$ cat src/rtl/camera_frame_emulator.sv
// Image-sensor parallel-port transmitter: Strobe, FV, LV and 12-bit pixels.
// Optional CAM_EMU_LFSR_EN: pattern 3 becomes a 12-bit LFSR instead of 12'hA5A.
module camera_frame_emulator #(
    parameter int H_ACTIVE   = 16,
    parameter int V_ACTIVE   = 8,
    parameter int H_BLANK    = 4,
    parameter int V_PRE      = 2,
    parameter int V_POST     = 2,
    parameter int STROBE_LEN = 3
) (
    input  logic        sysClk,
    input  logic        rst_n,
    input  logic        trigger,
    input  logic [1:0]  pattern_sel,
    output logic [11:0] pixel_data_out,
    output logic        FV,
    output logic        LV,
    output logic        Strobe,
    output logic        busy,
    output logic        frame_done,
    output logic        trig_overrun
);
    localparam int XW = (H_ACTIVE > 1) ? $clog2(H_ACTIVE) : 1;
    localparam int YW = (V_ACTIVE > 1) ? $clog2(V_ACTIVE) : 1;
    localparam int M1 = (STROBE_LEN > H_BLANK) ? STROBE_LEN : H_BLANK;
    localparam int M2 = (V_PRE > V_POST) ? V_PRE : V_POST;
    localparam int CM = (M1 > M2) ? M1 : M2;
    localparam int CW = (CM > 1) ? $clog2(CM) : 1;

    localparam logic [XW-1:0] X_LAST = XW'(H_ACTIVE - 1);
    localparam logic [YW-1:0] Y_LAST = YW'(V_ACTIVE - 1);
    localparam logic [CW-1:0] C_STB  = CW'(STROBE_LEN - 1);
    localparam logic [CW-1:0] C_PRE  = CW'(V_PRE - 1);
    localparam logic [CW-1:0] C_HBL  = CW'(H_BLANK - 1);
    localparam logic [CW-1:0] C_PST  = CW'(V_POST - 1);

    typedef enum logic [2:0] {
        S_IDLE, S_STROBE, S_PRE, S_ACTIVE,
        S_HBLANK, S_POST, S_DONE
    } state_t;

    state_t          state;
    state_t          next_state;
    logic [CW-1:0]   cnt;
    logic [XW-1:0]   x;
    logic [YW-1:0]   y;
    logic [11:0]     n;
    logic [1:0]      pat;
    logic            accept;
    logic            fv_d;
    logic            lv_d;
    logic            strobe_d;
    logic            busy_d;
    logic            done_d;
    logic [11:0]     pix_d;
`ifdef CAM_EMU_LFSR_EN
    logic [11:0]     lfsr;
`endif

    // busy is the registered output, so the frame_done cycle still blocks
    assign accept = (state == S_IDLE) && trigger && !busy;

    always_ff @(posedge sysClk or negedge rst_n) begin
        if (!rst_n) state <= S_IDLE;
        else        state <= next_state;
    end

    always_comb begin
        next_state = state;
        unique case (state)
            S_IDLE:   if (accept) next_state = S_STROBE;
            S_STROBE: if (cnt == C_STB) next_state = S_PRE;
            S_PRE:    if (cnt == C_PRE) next_state = S_ACTIVE;
            S_ACTIVE: if (x == X_LAST)
                          next_state = (y == Y_LAST) ? S_POST : S_HBLANK;
            S_HBLANK: if (cnt == C_HBL) next_state = S_ACTIVE;
            S_POST:   if (cnt == C_PST) next_state = S_DONE;
            S_DONE:   next_state = S_IDLE;
            default:  next_state = S_IDLE;
        endcase
    end

    always_comb begin
        fv_d     = (state == S_PRE) || (state == S_ACTIVE) ||
                   (state == S_HBLANK) || (state == S_POST);
        lv_d     = (state == S_ACTIVE);
        strobe_d = (state == S_STROBE);
        busy_d   = accept || (state != S_IDLE);
        done_d   = (state == S_DONE);
        pix_d    = 12'h000;
        if (state == S_ACTIVE) begin
            unique case (pat)
                2'd0: pix_d = n;
                2'd1: pix_d = 12'(x);
                2'd2: pix_d = 12'(y);
`ifdef CAM_EMU_LFSR_EN
                2'd3: pix_d = lfsr;
`else
                2'd3: pix_d = 12'hA5A;
`endif
                default: pix_d = 12'h000;
            endcase
        end
    end

    always_ff @(posedge sysClk or negedge rst_n) begin
        if (!rst_n) begin
            cnt            <= '0;
            x              <= '0;
            y              <= '0;
            n              <= '0;
            pat            <= '0;
            pixel_data_out <= '0;
            FV             <= 1'b0;
            LV             <= 1'b0;
            Strobe         <= 1'b0;
            busy           <= 1'b0;
            frame_done     <= 1'b0;
            trig_overrun   <= 1'b0;
        end else begin
            if (state == S_IDLE || state != next_state) cnt <= '0;
            else                                        cnt <= cnt + CW'(1);
            if (state == S_ACTIVE) begin
                x <= (x == X_LAST) ? '0 : x + XW'(1);
                n <= n + 12'd1;
                if (x == X_LAST) y <= y + YW'(1);
            end else if (state == S_IDLE) begin
                x <= '0;
                y <= '0;
                n <= '0;
            end
            if (accept) pat <= pattern_sel;
            pixel_data_out <= pix_d;
            FV             <= fv_d;
            LV             <= lv_d;
            Strobe         <= strobe_d;
            busy           <= busy_d;
            frame_done     <= done_d;
            trig_overrun   <= trig_overrun | (trigger & busy);
        end
    end

`ifdef CAM_EMU_LFSR_EN
    // Fibonacci taps for x^12+x^6+x^4+x+1, reseeded every frame
    always_ff @(posedge sysClk or negedge rst_n) begin
        if (!rst_n)                 lfsr <= 12'h001;
        else if (state == S_IDLE)   lfsr <= 12'h001;
        else if (state == S_ACTIVE)
            lfsr <= {lfsr[10:0], lfsr[11] ^ lfsr[5] ^ lfsr[3] ^ lfsr[0]};
    end
`endif

endmodule

$ cat config.mk
export PLATFORM = ihp-sg13g2
export DESIGN_NAME = camera_frame_emulator
export DESIGN_NICKNAME = d
export VERILOG_FILES = /design/src/rtl/camera_frame_emulator.sv
export SDC_FILE = /design/constraint.sdc
export NUM_CORES = 1
export LEC_CHECK = 0
export ABC_AREA = 1
export BUFFER_PORTS_ARGS = -buffer_cell sg13g2_buf_2
export CAP_MARGIN = 20
export CORE_MARGIN = 35
export CORE_UTILIZATION = 57
export CTS_CLUSTER_SIZE = 5
export DETAILED_ROUTE_END_ITERATION = 12
export GPL_TIMING_DRIVEN = 0
export PLACE_DENSITY = 0.81
export SETUP_SLACK_MARGIN = 0.05
export SLEW_MARGIN = 0
export SYNTH_ARGS = -nofsm -noshare
export SYNTH_HDL_FRONTEND = slang
export SYNTH_SLANG_ARGS = --single-unit
$ cat constraint.sdc
create_clock -name sysClk -period 1.2 [get_ports sysClk]
set_input_delay 0.12 -clock sysClk [delete_from_list [all_inputs] [get_ports sysClk]]
set_output_delay 0.12 -clock sysClk [all_outputs]
set_load 0.02 [all_outputs]
==> results.txt, run 1 <==
For the pin with the worst max-slew slack, the measured transition is 0.294 ns. The kind of critical path is reg2reg. The area enclosed by the die boundary came out at 0.0223 sq mm. For this design, the sink count on the clock tree is 44.

Setup repair after global routing could not meet its margin everywhere. The areal power density over the cells is 590 mW/mm^2. In this run the cell area of the synthesized design comes to 0.00359 sq mm. The number of I/O pins is 23. The number of nets in the layout is 291. The largest driver fanout on the critical path is 5. Synthesis handed over a netlist of 217 instances. The half-perimeter wire length after detailed placement came out at 4.63 mm. The detailed-routing iteration count for the pre-antenna-repair pass came out at 4.

The number of unique standard cell types used by synthesis is 25. The first global-routing pass estimated 9.71 mm of wire. The number of global-route vias before repair came to 1557.

For the final database, setup skew stands at 0.00501 ns. The type of the tightest min-delay check is in2reg. The die is 149 um tall. The initial antenna violation count was 0. The max-fanout violation count is 0. The total detailed-routing wirelength came out at 6.49 mm. The worst max-slew margin expressed relative to the limit is 0.883. The proportion of layout cells with a drive suffix above 1 came out at 0.205. The number of buffers created by CTS is 9.

The CTS tree is done. The die span in x is 149 um. The number of antenna diodes in the final layout is 0. Dividing the detail-routed wire length by the instance count gives 22.5 um. The weighted congestion at the end of routability-driven global placement came out at 0.499. The post-detailed-route via-to-cell ratio came out at 5.78. Leaving out fill and tap cells, the most frequent cells in the layout are dfrbpq_1 (38), buf_1 (35), nand2_1 (29). The final count of pins violating max slew came out at 0. The maximum number of buffers from clock root to sink is 2. The final core utilization came out at 0.713.

The achievable frequency is 890 MHz. The area growth from synthesis to layout is 18.8%. The number of instances in the placed design is 251. The cell row count came out at 20. After the flow finishes, the layout carries non-filler instances totaling 288.

The total of endpoints with negative setup slack in the final report is 0. The overall global routing resource usage is 0.0390. The arrival time of data at the critical path endpoint came out at 1.22 ns.

STA puts the critical path data required time at 1.29 ns. STA classifies the critical path endpoint as a flip-flop. Clock-pin slew was measured on the worst setup and hold paths at 0.04 ns.

The insertion delay to the later sink of the worst-skew pair came out at 0.22 ns. The tap cell instance count is 0. The H-tree was split into 3 levels.

The initial utilization of the core area, before any placement, comes to 0.600. The minimum clock period is 1.12 ns. The core region is 0.00599 sq mm.

The worst voltage drop across the vdd grid came out at 5980 uV. The count of filler cells inserted in the layout came out at 292. Synthesis inferred 44 register bits.

The total number of yosys warnings came out at 1. The first-iteration detailed-routing DRC count is 103. The cell sitting at the root of the clock tree is a buf_4. The max capacitance violation total came out at 0. The routed layout has 1664 vias. The flow ran to the end, and the final reports show no timing, DRC or antenna violations. The summed negative setup slack over all endpoints is 0 ns. The library cell used most frequently in the layout, excluding fill and tap cells, is dfrbpq_1. The portion of the post-synthesis area used by sequential elements is 0.600. The pin count of the biggest net entering global routing came out at 9. After detailed routing, the number of remaining DRC violations is 0. The number of hold violations in the final report came to 0.

Port buffering added 22 buffers. Summing internal, switching and leakage power gives 2.52 mW. The total leakage power came out at 128 nW.

The total global routing overflow came out at 0. After synthesis, the mean cell area works out to 16.6 sq um. STA classifies the critical path startpoint as a flip-flop. The post-detailed-route count of antenna-violating nets is 0. Of the available clock period, the critical path in the final layout requires 0.936. The net count after synthesis is 222.
## synth_stat cells (all sizes together)
cell     n  area (sq um)
nor2b    5          45.4
nor2    31           232
inv     29           161
and3     1          12.7
a221oi   2          29.0
xnor2    1          14.5
nand3b   2          25.4
o21ai   11          99.8
dfrbpq  44          2160
a22oi    2          21.7
nand2   34           258
nand3   10          90.7
nor3    15           158
and2     1          9.07
a21o     2          25.4
buf      2          21.8
nand4    1          10.9
a21oi   23           214
nand2b   1          9.07
## worst paths after layout
path | startpoint | to | slack [ns] | cells after the start
setup / recovery | n[3] | n[9] | 0.08 | 7
hold / removal | pattern_sel[0] | pat[0] | 0.09 | 3
setup reg to reg | n[3] | n[9] | 0.08 | 7
hold reg to reg | cnt[0] | cnt[0] | 0.25 | 1
max in group asynchronous | rst_n | busy | 0.58 | 4
min in group asynchronous | rst_n | n[7] | 0.32 | 3
## cells by family after synthesis
| logic type | share of synthesized area |
|---|---|
| xor+xnor | 0.00404 |
| buf+inv | 0.0510 |
| simple gates | 0.237 |
| flops | 0.600 |
| compound gates | 0.109 |
## registers in the layout, indices dropped and copies added (netlist names), 2 cells and up
register / flops
n: 12
pixel_data_out: 12
x: 4
state: 3
y: 3
cnt: 2
pat: 2
## per-stage QoR
step | area, sq um | hold slack (ns) | setup WS (ns)
floorplan | 3590 | 0.217 | 0.140
global placement | 3790 | 0.242 | -0.0465
detailed placement | 3880 | 0.243 | -0.170
CTS | 4120 | 0.0646 | 0.0646
global route | 4270 | 0.0773 | 0.0144
finish | 4270 | 0.0851 | 0.0763
## critical path, cell delays in order (launching register included)
cell,delay (ns)
dfrbpq_1,0.22
inv_1,0.05
nor3_2,0.11
nand4_1,0.18
nor3_2,0.19
buf_1,0.12
nor2_1,0.04
o21ai_1,0.09
## area by class of cell
cell class	count	area, sq um	area share
buffer	2	21.8	0.00510
clock buffer	9	131	0.0306
clock inverter	4	21.8	0.00510
inverter	29	171	0.0399
multi-input combinational	142	1280	0.300
sequential	44	2170	0.507
timing repair buffer	58	479	0.112
## layer usage
metal,routed length (um),vias up,GRT usage
Metal1,-,885,-
Metal2,3380,721,0.0979
Metal3,2870,54,0.0618
Metal4,231,4,0
Metal5,3,-,0
## where the power goes
group	total [mW]	switching [mW]	internal, mW
registers	1.89	0.0000000000000000874	1.89
logic	0.0285	0.0213	0.00718
clock network	0.598	0.313	0.285
total	2.52	0.334	2.19
## what timing repair did
| action | CTS | global route |
|---|---|---|
| setup endpoints to repair | 27 | 16 |
| pin swaps | 8 | 11 |
| resized for setup | 9 | 10 |
| setup buffers | 8 | 16 |
| hold buffers | 0 | 0 |
Power figures use the tool's default switching activity.
==> inputs of run 2 (changes only) <==
BUFFER_PORTS_ARGS = not set   (was -buffer_cell sg13g2_buf_2)
CORE_UTILIZATION = 60   (was 57)
DONT_BUFFER_PORTS = 1   (was not set)
PLACE_DENSITY = 0.8   (was 0.81)
==> run 2 against run 1 <==
The flow now finishes with violations (max-fanout violations). Clock skew decreased by 0.0018 ns. Critical path type unchanged. Global-route usage shrank 0.19 points. Total power barely moved. Core utilization rose by 2.4 points. Via count up 0.96%. Largest power group unchanged. Combinational power rose by 5%.
==> results.txt, run 2 (synthesis results as in run 1) <==
The run finished, with violations left. The checks that failed: max-fanout violations. The global-route wire length before repair is 9.09 mm (-6.3%).

The number of nets in the layout came out at 267 (-8.2%). The total power is 2.52 mW (about the same). The internal power came out at 2.19 mW (+0.17%). The combinational fraction of design power came to 0.012 (about the same).

The overall global routing resource usage is 0.0371 (-0.00190). The cell row count is 19 (-5.0%). The post-detailed-route count of antenna-violating nets came to 0 (unchanged). Leaving out fill and tap cells, the most frequent cells in the layout are dfrbpq_1 (37), nand2_1 (30), inv_1 (28), nor2_1 (28), buf_1 (28). In this run the top signal layer used is Metal4. The tightest min-delay check is of the in2reg type. The type of element launching the critical path is a flip-flop. The startpoint identified for the worst register-to-register timing path is state[2]. The insertion delay to the later sink of the worst-skew pair came to 0.23 ns (about the same).

The number of I/O pins is 23 (unchanged). The total of endpoints with negative setup slack in the final report is 0 (unchanged). The minimum clock period is 1.13 ns (+0.00206 ns). The area of all placed cells without fillers is 0.00409 sq mm (-4.2%). The largest clock skew in the final design came out at 0.00322 ns (-0.00179 ns). The achievable frequency is 888 MHz (-0.18%).

The part of the total power dissipated in the clock network is 0.237 (about the same). The area of placed instances is 0.00362 sq mm (-6.6%). The area enclosed by the die boundary is 0.0217 sq mm (-2.7%). The initial antenna violation count was 0 (unchanged). The via count is 1680 (+0.96%). The largest driver fanout on the critical path came out at 8 (+3). The max capacitance violation total is 0 (unchanged). The number of inserted diodes came out at 0 (unchanged). The required time of the critical path is 1.30 ns (about the same). The fraction of power spent switching nets came out at 0.132 (-0.000839). The count of input and output buffers is 0 (-100%). The starting utilization of the core area came to 0.648 (+0.0473). The die span in x is 147 um (-1.3%). The worst stage delay on the critical path came out at 0.20 ns (-0.02 ns). The beginning of the worst hold path is pattern_sel[0].

The kind of critical path is reg2reg. The count of unresolved DRC violations after routing came out at 0 (unchanged). The total leakage power is 113 nW (-12%).

The weighted congestion at the end of routability-driven global placement came out at 0.501 (+0.28%). The relative contribution of sequential cells to total power is 0.751 (about the same). The post-route fraction of the period consumed by the critical path is 0.938 (+0.00172). The first-iteration detailed-routing DRC count is 153 (+49%). The pin count of the biggest net entering global routing is 45 (+36).

The routed length on Metal3 is 2.96 mm (+3.1%). The proportion of layout cells with a drive suffix above 1 came to 0.129 (-0.0761). The final count of pins violating max slew came to 0 (unchanged). The core area is 0.00555 sq mm (-7.3%). In this run the critical register-to-register path is captured at cnt[0]. The maximum number of buffers from clock root to sink is 2 (unchanged). The arrival time of data at the critical path endpoint came to 1.23 ns (about the same). The cell count of the worst hold path came out at 2 (-1). Traced cell by cell, the critical path runs through inv_2 -> nand2_2 -> nor2_2 -> buf_8 -> inv_4 -> nor2_2 -> nor3_1 -> nor3_1 -> nand2_1 -> nor2_1. The worst setup path is captured at a flip-flop.

The length of routed wiring on Metal2 came out at 3.31 mm (-2.1%). Compared with the post-synthesis result, the final layout area differs by 13.9%. The net load switching power came to 0.332 mW (-0.56%).

The half-perimeter wire length after detailed placement came out at 4.39 mm (-5.0%). The worst max-slew margin expressed relative to the limit came out at 0.768 (-0.115). The post-detailed-route via-to-cell ratio came out at 6.36 (+10%). The final core utilization came out at 0.737 (+0.0242).

The number of hold violations in the final report is 0 (unchanged). The worst-margin pin slew is 0.582 ns (+0.288 ns). The wire length on Metal4 is 389 um (+68%).

The number of global-route vias before repair came out at 1483 (-4.8%). Setup repair after global routing could not meet its margin everywhere. The detailed-routing iteration count for the pre-antenna-repair pass is 4 (unchanged). The depth of the most critical reg-to-reg path is 10 (+3).

On the critical path, the stage with the largest delay is an instance of dfrbpq_2. Leaving out fill and tap cells, the most frequent cell in the layout is dfrbpq_1. The total detailed-routing wirelength came to 6.66 mm (+2.6%). The tap cell instance count came out at 0 (unchanged). The areal power density over the cells is 616 mW/mm^2 (+4.4%). The average routed wire per standard cell is 25.2 um (+12%).

The max-fanout violation count came out at 3 (+3). In the final layout, the registers with the most flip-flops are n: 12 flops, pixel_data_out: 12 flops, x: 4 flops. The number of buffers created by CTS came out at 9 (unchanged). The worst-case register-to-register setup slack came out at 0.07 ns (about the same). The worst voltage drop across the vdd grid came out at 6310 uV (+5.5%). The clock net sink count came to 44 (unchanged). The count of filler cells inserted in the layout is 255 (-13%). The y dimension of the die came out at 147 um (-1.3%). The total global routing overflow came out at 0 (unchanged).

The clock-pin slew reported for the worst setup and hold paths after clock tree synthesis was 0.04 ns (about the same). The number of H-tree levels is 3 (unchanged). The worst hold path terminates at pat[0]. The CTS tree is done.

The cell sitting at the root of the clock tree is a buf_4.
run 2: worst max path at each step:
stage	startpoint	endpoint	slack [ns]	depth (start not counted)
after global placement	state[0]	cnt[0]	-0.05	8
after floorplan	n[0]	n[10]	0.14	8
after detailed placement	state[0]	cnt[0]	-0.14	10
final	state[2]	cnt[0]	0.07	10
after global routing	state[2]	cnt[0]	0.007	10
after CTS	n[1]	n[10]	0.05	8
run 2: timing repair:
item                                    CTS  global route
pin swaps                                 6            11
gates resized for setup                   9             7
setup buffers                             6            18
hold endpoints to repair                  0            14
hold buffers                              0             6
endpoints found under the setup margin   24            17
run 2: routing by layer:
metal / up-vias / GRT usage
Metal1: 836 / -
Metal4: 0 / 0
Metal3: 67 / 0.0607
Metal2: 777 / 0.0905
Metal5: - / 0
run 2: power by group through the flow:
stage	logic [mW]	registers (mW)	clock network [mW]
2_1_floorplan	0.0000174	1.92	0
3_3_place_gp	0.0000174	1.92	0
3_5_place_dp	0.0000178	1.92	0
4_1_cts	0.0000191	1.89	0.606
5_1_grt	0.0324	1.89	0.653
6_report	0.0298	1.89	0.598
run 2: final cells by class:
class                           instances  area (sq um)  share of cell area
Buffer                                  2          21.8             0.00532
Clock buffer                            9           131              0.0319
Clock inverter                          4          21.8             0.00532
Inverter                               29           171              0.0417
Multi-Input combinational cell        142          1260               0.309
Sequential cell                        44          2170               0.530
Timing Repair Buffer                   34           318              0.0776
run 2: critical path: cells and delay by family (launching register included):
family,cells,cell delay [ns]
simple gates,7,0.60
flops,1,0.20
buf+inv,3,0.20
run 2: per-stage QoR:
| stage | hold slack [ns] | setup slack, ns | TNS (ns) | instances |
|---|---|---|---|---|
| 2_1_floorplan | 0.217 | 0.140 | 0 | 217 |
| 3_3_place_gp | 0.238 | -0.0475 | -0.109 | 217 |
| 3_5_place_dp | 0.244 | -0.143 | -0.773 | 221 |
| 4_1_cts | 0.00254 | 0.0542 | 0 | 240 |
| 5_1_grt | 0.000638 | 0.00657 | 0 | 264 |
| 6_report | 0.00532 | 0.0743 | 0 | 264 |
